**config.mk**
```make
export PLATFORM = ihp-sg13g2
export DESIGN_NAME = astar_heuristic_unit
export DESIGN_NICKNAME = d
export VERILOG_FILES = /design/src/rtl/astar_heuristic_unit.sv
export SDC_FILE = /design/constraint.sdc
export NUM_CORES = 2
export LEC_CHECK = 0
export BUFFER_PORTS_ARGS = -buffer_cell sg13g2_buf_2
export CAP_MARGIN = 5
export CORE_MARGIN = 30
export CORE_UTILIZATION = 55
export CTS_CLUSTER_DIAMETER = 40
export CTS_CLUSTER_SIZE = 5
export DETAILED_ROUTE_END_ITERATION = 16
export GPL_TIMING_DRIVEN = 0
export PLACE_DENSITY = 0.74
export SYNTH_ARGS = -nofsm -noshare
export SYNTH_HDL_FRONTEND = slang
export SYNTH_SLANG_ARGS = --single-unit
```
**constraint.sdc**
```tcl
create_clock -name ap_clk -period 7.9 [get_ports ap_clk]
set_clock_uncertainty 0.1 [all_clocks]
set_input_delay 0.79 -clock ap_clk [delete_from_list [all_inputs] [get_ports ap_clk]]
set_output_delay 0.79 -clock ap_clk [all_outputs]
set_load 0.01 [all_outputs]
```
**src/rtl/astar_heuristic_unit.sv**
```systemverilog
// Pipelined scaled-Manhattan-distance engine for the A* worker, with a credit-guarded
// first-word-fall-through result queue that the consumer pops.
module astar_heuristic_unit #(
  parameter int unsigned LATENCY   = 3,
  parameter int unsigned LOG_DEPTH = 6,
  parameter int unsigned K_LAT     = 1,
  parameter int unsigned K_LON     = 1,
  parameter int unsigned FRAC_BITS = 0
) (
  input  logic                 ap_clk,
  input  logic                 ap_rst,
  input  logic                 ap_start,
  output logic                 ap_ready,
  output logic                 ap_idle,
  output logic                 ap_done,
  input  logic [31:0]          src_lat_V,
  input  logic [31:0]          src_lon_V,
  input  logic [31:0]          dst_lat_V,
  input  logic [31:0]          dst_lon_V,
  output logic [31:0]          out_r,
  output logic                 out_r_ap_vld,
  input  logic                 rd_en,
  output logic [31:0]          rd_data,
  output logic                 empty,
  output logic                 full,
  output logic [LOG_DEPTH:0]   size
);

  localparam int unsigned DEPTH   = 1 << LOG_DEPTH;
  localparam logic [15:0] K_LAT_W = 16'(K_LAT);
  localparam logic [15:0] K_LON_W = 16'(K_LON);

  // ---------------------------------------------------------------------------
  // Distance arithmetic, evaluated on the request cycle and then pipelined.
  // ---------------------------------------------------------------------------
  logic signed [32:0] dlat_s;
  logic signed [32:0] dlon_s;
  logic [32:0]        dlat_abs;
  logic [32:0]        dlon_abs;
  logic [49:0]        sum;
  logic [49:0]        sum_sh;
  logic [31:0]        result;

  always_comb begin
    dlat_s   = $signed({src_lat_V[31], src_lat_V}) - $signed({dst_lat_V[31], dst_lat_V});
    dlon_s   = $signed({src_lon_V[31], src_lon_V}) - $signed({dst_lon_V[31], dst_lon_V});
    // The most negative difference is -(2**32-1), so negation always fits in 33 bits.
    dlat_abs = dlat_s[32] ? $unsigned(-dlat_s) : $unsigned(dlat_s);
    dlon_abs = dlon_s[32] ? $unsigned(-dlon_s) : $unsigned(dlon_s);
    sum      = 50'(dlat_abs) * 50'(K_LAT_W) + 50'(dlon_abs) * 50'(K_LON_W);
    sum_sh   = sum >> FRAC_BITS;
    result   = (|sum_sh[49:32]) ? 32'hFFFF_FFFF : sum_sh[31:0];
  end

  // ---------------------------------------------------------------------------
  // Handshake, credits and FIFO control.
  // ---------------------------------------------------------------------------
  logic [LATENCY-1:0]   vld_q, vld_d;
  logic [31:0]          data_q [LATENCY];
  logic [31:0]          data_d [LATENCY];
  logic [LOG_DEPTH:0]   inflight_q, inflight_d;
  logic [LOG_DEPTH:0]   size_q, size_d;
  logic [LOG_DEPTH-1:0] wr_ptr_q, wr_ptr_d;
  logic [LOG_DEPTH-1:0] rd_ptr_q, rd_ptr_d;
  logic [31:0]          mem_q [DEPTH];
  logic [LOG_DEPTH+1:0] credit_used;
  logic                 accept;
  logic                 push;
  logic                 pop;

  // Credits count both queued and in-flight results, so a push never meets a full queue.
  assign credit_used = {1'b0, size_q} + {1'b0, inflight_q};
  assign ap_ready    = !ap_rst && (credit_used < (LOG_DEPTH+2)'(DEPTH));
  assign accept      = ap_start && ap_ready;
  assign push        = vld_q[LATENCY-1];
  assign pop         = rd_en && (size_q != '0);

  // NOTE: every always_comb output gets a default first so no path can infer a latch.
  always_comb begin
    vld_d     = vld_q;
    data_d    = data_q;
    vld_d[0]  = accept;
    data_d[0] = accept ? result : data_q[0];
    for (int i = 1; i < LATENCY; i++) begin
      vld_d[i]  = vld_q[i-1];
      data_d[i] = data_q[i-1];
    end

    inflight_d = inflight_q;
    unique case ({accept, push})
      2'b10:   inflight_d = inflight_q + 1'b1;
      2'b01:   inflight_d = inflight_q - 1'b1;
      default: inflight_d = inflight_q;
    endcase

    size_d = size_q;
    unique case ({push, pop})
      2'b10:   size_d = size_q + 1'b1;
      2'b01:   size_d = size_q - 1'b1;
      default: size_d = size_q;
    endcase

    wr_ptr_d = push ? wr_ptr_q + 1'b1 : wr_ptr_q;
    rd_ptr_d = pop  ? rd_ptr_q + 1'b1 : rd_ptr_q;
  end

  // NOTE: sequential state uses non-blocking assignments so every flop samples pre-edge values.
  always_ff @(posedge ap_clk or posedge ap_rst) begin
    if (ap_rst) begin
      vld_q      <= '0;
      for (int i = 0; i < LATENCY; i++) data_q[i] <= '0;
      inflight_q <= '0;
      size_q     <= '0;
      wr_ptr_q   <= '0;
      rd_ptr_q   <= '0;
    end else begin
      vld_q      <= vld_d;
      data_q     <= data_d;
      inflight_q <= inflight_d;
      size_q     <= size_d;
      wr_ptr_q   <= wr_ptr_d;
      rd_ptr_q   <= rd_ptr_d;
    end
  end

  // NOTE: the storage array has no reset; occupancy and pointers alone define its contents.
  always_ff @(posedge ap_clk) begin
    if (push) mem_q[wr_ptr_q] <= data_q[LATENCY-1];
  end

  assign out_r        = data_q[LATENCY-1];
  assign out_r_ap_vld = vld_q[LATENCY-1];
  assign ap_done      = vld_q[LATENCY-1];
  assign ap_idle      = (inflight_q == '0) && !ap_start;
  assign rd_data      = mem_q[rd_ptr_q];
  assign empty        = (size_q == '0);
  assign full         = (size_q == (LOG_DEPTH+1)'(DEPTH));
  assign size         = size_q;

endmodule

```
==> flow_summary_export.csv <==
group,metric,value,unit
outcome,outcome,"complete, but fails checks",
outcome,violated_checks,"fanout limit",
cts,post_cts.repair.setup_buffers,0,
cts,cts-buffers-inserted,619,
timing,fanout_violations,1,
hold_path,hold_end,"out_r[5]$_DFF_PP0_",
hold_path,hold_path_depth,0,
yosys,synth.top_cell.area_share,54.8,%
global_routing,gr-total-overflow,0,
die,die_area,428000,sq um
timing,timing.final.crit_share,75.1,%
routing,detail_route.wl_per_cell,47.4,um
yosys,synthesis.area,194000,sq um
place,post_dp_cell_area,215000,sq um
cts,cts_resized,0,
die,top_level_pins,209,
routing,route.layer.metal2.wl,257,mm
timing,setup_ws,1.97,ns
global_routing,maximum_number_of_pins_on_one_net_before_global_route_repair,17,
cts,clkSlewWorstSetupHoldPaths,0.02,ns
flow_run,drv.max_cap_violation_count,0,
setup_path,ff2ff_path_depth,10,
timing,fin_crit,5.93,ns
place,pre_cts_slack,1.38,ns
routing,post_drt_via_cell_ratio,6.64,
yosys,ranking_of_synthesized_cells_by_area,"dfrbpq_1 (55%), mux2_1 (19%), mux4_1 (13%)",
timing,setup_viol_count_final,0,
setup_path,worst_ep_required_time,8.13,ns
pwr,power_density,179,nW/um^2
yosys,yosys.cell_types.count,39,
die,floorplan.initialDensity,55.1,%
timing,slew_violations,0,
setup_path,reg2reg_from,"rd_ptr_q[3]$_DFFE_PP0P_",
setup_path,cp_max_fo,8,
yosys,synth.yosys.seq_area_share,54.8,%
setup_path,timing.critical_path.mode_cell,"o21ai_1",
place,gp_routability_congestion,0.538,
yosys,ys_ff_latch,2173,
setup_path,worstPathArrival,6.16,ns
routing,vias,74601,
yosys,synth_cells,7638,
cts,cts_hold_buf,0,
timing,hold_viol_final,0,
routing,drt-pass1-iter-count,5,
pwr,finalPower,44100,uW
pwr,leakage_dissipation,8.77,uW
final_layout,layout-area-overhead-vs-synth,26.4,%
routing,metal4WireLength,36.4,mm
yosys,syn_area_per_cell,25.4,sq um
routing,highest_layer,"Metal5",
cts,clock_latency,0.49,ns
timing,max_freq,169,MHz
place,hpwlAfterDp,425,mm
setup_path,worst_path_largest_cell_delay,0.37,ns
die,tapcell.inserted,0,
yosys,ys_dominant_reg_cell,"dfrbpq_1",
die,core_area,352000,sq um
routing,drt_iter0_markers,5294,
cts,cts_tree,"done",
hold_path,holdCritStartpoint,"data_d[5]$_DFF_PP0_",
setup_path,worst_setup_path_end_kind,"flip-flop",
yosys,ys_warn_count,1,
final_layout,post_route_cells_drive_above_1_share,8.86,%
cts,cts-htree-levels,7,
final_layout,finalInstanceArea,246000,sq um
global_routing,grt_util_all_layers,15.6,%
global_routing,first_global_vias,74977,
die,num_rows,157,
die,die_w,654,um
timing,transition_at_the_pin_with_the_smallest_max_transition_slack,1.03,ns
routing,drc,0,
cts,clock_tree.buffer_depth,4,
cts,clock-root-buffer,"buf_16",
place,port_buffers,121,
final_layout,net_count_reported_at_finish,11192,
final_layout,fillCellCount,13985,
routing,route.metal3.wl,236,mm
setup_path,r2r_setup_slack,3.65,ns
cts,cts_sinks,2173,
yosys,synth_area_leader_cell,"dfrbpq_1",
setup_path,r2r-end,"rd_ptr_q[4]$_DFFE_PP0P_",
timing,rsz0062_at_grt,"false",
routing,route.antenna.remaining_nets,0,
die,die_h,654,um
hold_path,worstHoldPathType,"flip-flop to flip-flop",
global_routing,antenna_found_initial,6,
final_layout,final_core_utilization,69.7,%
setup_path,worst-setup-path-type,"input pin to flip-flop",
setup_path,worstSetupStartpointType,"input pin",
routing,routed_wl,533,mm
timing,slew-limit-headroom,59.1,%
timing,totalNegativeSetupSlack,0,ns
global_routing,grt_pass1_wl,720,mm
setup_path,timing.critical_path.slowest_stage_cell,"nor4_1",
pwr,ir_worst_vdd,6.15,mV
-- Yosys cell counts (all sizes together), types with 22 or more instances --
cell and n:
and2 48, buf 986, nor3 55, inv 81, nand4 26, nand2b 98, nand2 184, and3 24
nor2b 91, nor2 238, a22oi 33, nand3 58, mux2 2082, or2 42, a21o 54, xor2 65
o21ai 219, nand3b 22, xnor2 149, a221oi 57, a21oi 143, dfrbpq 2173, mux4 658
-- kinds of logic after synthesis --
| family | count (synthesis) | synth area share (%) |
|---|---|---|
| other | 1 | 0.00374 |
| buffers and inverters | 1067 | 4.30 |
| muxes | 2740 | 32.4 |
| AOI/OAI and AO/OA | 506 | 2.67 |
| xor gates and xnor gates | 214 | 1.60 |
| DFF | 2173 | 54.8 |
| and+or+nand+nor | 937 | 4.25 |
-- worst max path at each step --
stage / from / end / cells after the start
6_report: dst_lat_V[3] / data_d[46]$_DFFE_PP0P_ / 35
5_1_grt: dst_lat_V[3] / data_d[61]$_DFFE_PP0P_ / 36
4_1_cts: rd_ptr_q[3]$_DFFE_PP0P_ / rd_data[31] / 11
3_5_place_dp: dst_lat_V[3] / data_d[34]$_DFFE_PP0P_ / 35
3_3_place_gp: dst_lat_V[2] / data_d[33]$_DFFE_PP0P_ / 34
2_1_floorplan: src_lon_V[0] / data_d[39]$_DFFE_PP0P_ / 35
-- cells in the final DEF (no fill, tap or decap), types with 14 or more instances in the layout --
master	n
inv_2	43
nor3_1	48
a21oi_1	137
buf_16	660
mux4_1	658
dfrbpq_1	2173
nand2_1	180
xnor2_1	149
o21ai_1	219
buf_4	36
or2_1	42
and3_1	24
buf_1	1481
a221oi_1	57
a21o_1	54
a22oi_1	33
buf_2	206
buf_8	25
nand4_1	26
tiehi	2048
nor2b_1	86
nand3_1	58
nand3b_1	22
inv_1	160
nor4_1	16
xor2_1	65
or3_1	14
nand2b_1	97
nor2_1	238
and2_1	48
mux2_1	2082
-- per-stage QoR --
stage	hold WS [ns]	std cells
global placement	0.0844	9806
CTS	0.0822	11225
detailed placement	0.0842	10435
floorplan	0.0836	9685
finish	0.0889	11231
global route	0.0876	11229
-- per-layer routing --
layer   GRT usage [%]  up-vias
Metal5          0.330        -
Metal4           2.13       95
Metal3           25.0     2855
Metal2           35.8    36420
Metal1              -    35231
-- power breakdown --
group / switching (uW) / total [uW] / internal [uW]
Combinational: 5920 / 11000 / 5120
Sequential: 268 / 16200 / 15900
Clock: 4630 / 16800 / 12200
Total: 10800 / 44100 / 33200
-- critical path: cells and delay by family --
family | cells | cell delay (ns)
AOI/OAI and AO/OA | 15 | 2.27
and+or+nand+nor | 5 | 0.88
buffers and inverters | 13 | 1.78
xor gates and xnor gates | 1 | 0.21
muxes | 1 | 0.22
-- registers in the layout (all words and copies together) (netlist names) --
| register | count |
|---|---|
| rd_ptr_q | 6 |
| out_r | 32 |
| data_d | 64 |
| wr_ptr_q | 6 |
| size | 7 |
| inflight_q | 7 |
| vld_q | 3 |
| mem_q | 2048 |
-- cell type report --
| class | count | area (sq um) | area share [%] |
|---|---|---|---|
| flip-flops and latches | 2173 | 106000 | 43.4 |
| diodes | 2 | 10.9 | 0.00443 |
| clock buffers | 668 | 30100 | 12.2 |
| multi-input cells | 4397 | 79400 | 32.3 |
| plain buffers | 986 | 7910 | 3.22 |
| clock inverters | 122 | 740 | 0.301 |
| inverters | 81 | 443 | 0.180 |
| tie cells | 2048 | 14900 | 6.05 |
| repair buffers | 754 | 5690 | 2.32 |
(Power assumes the default switching activity.)
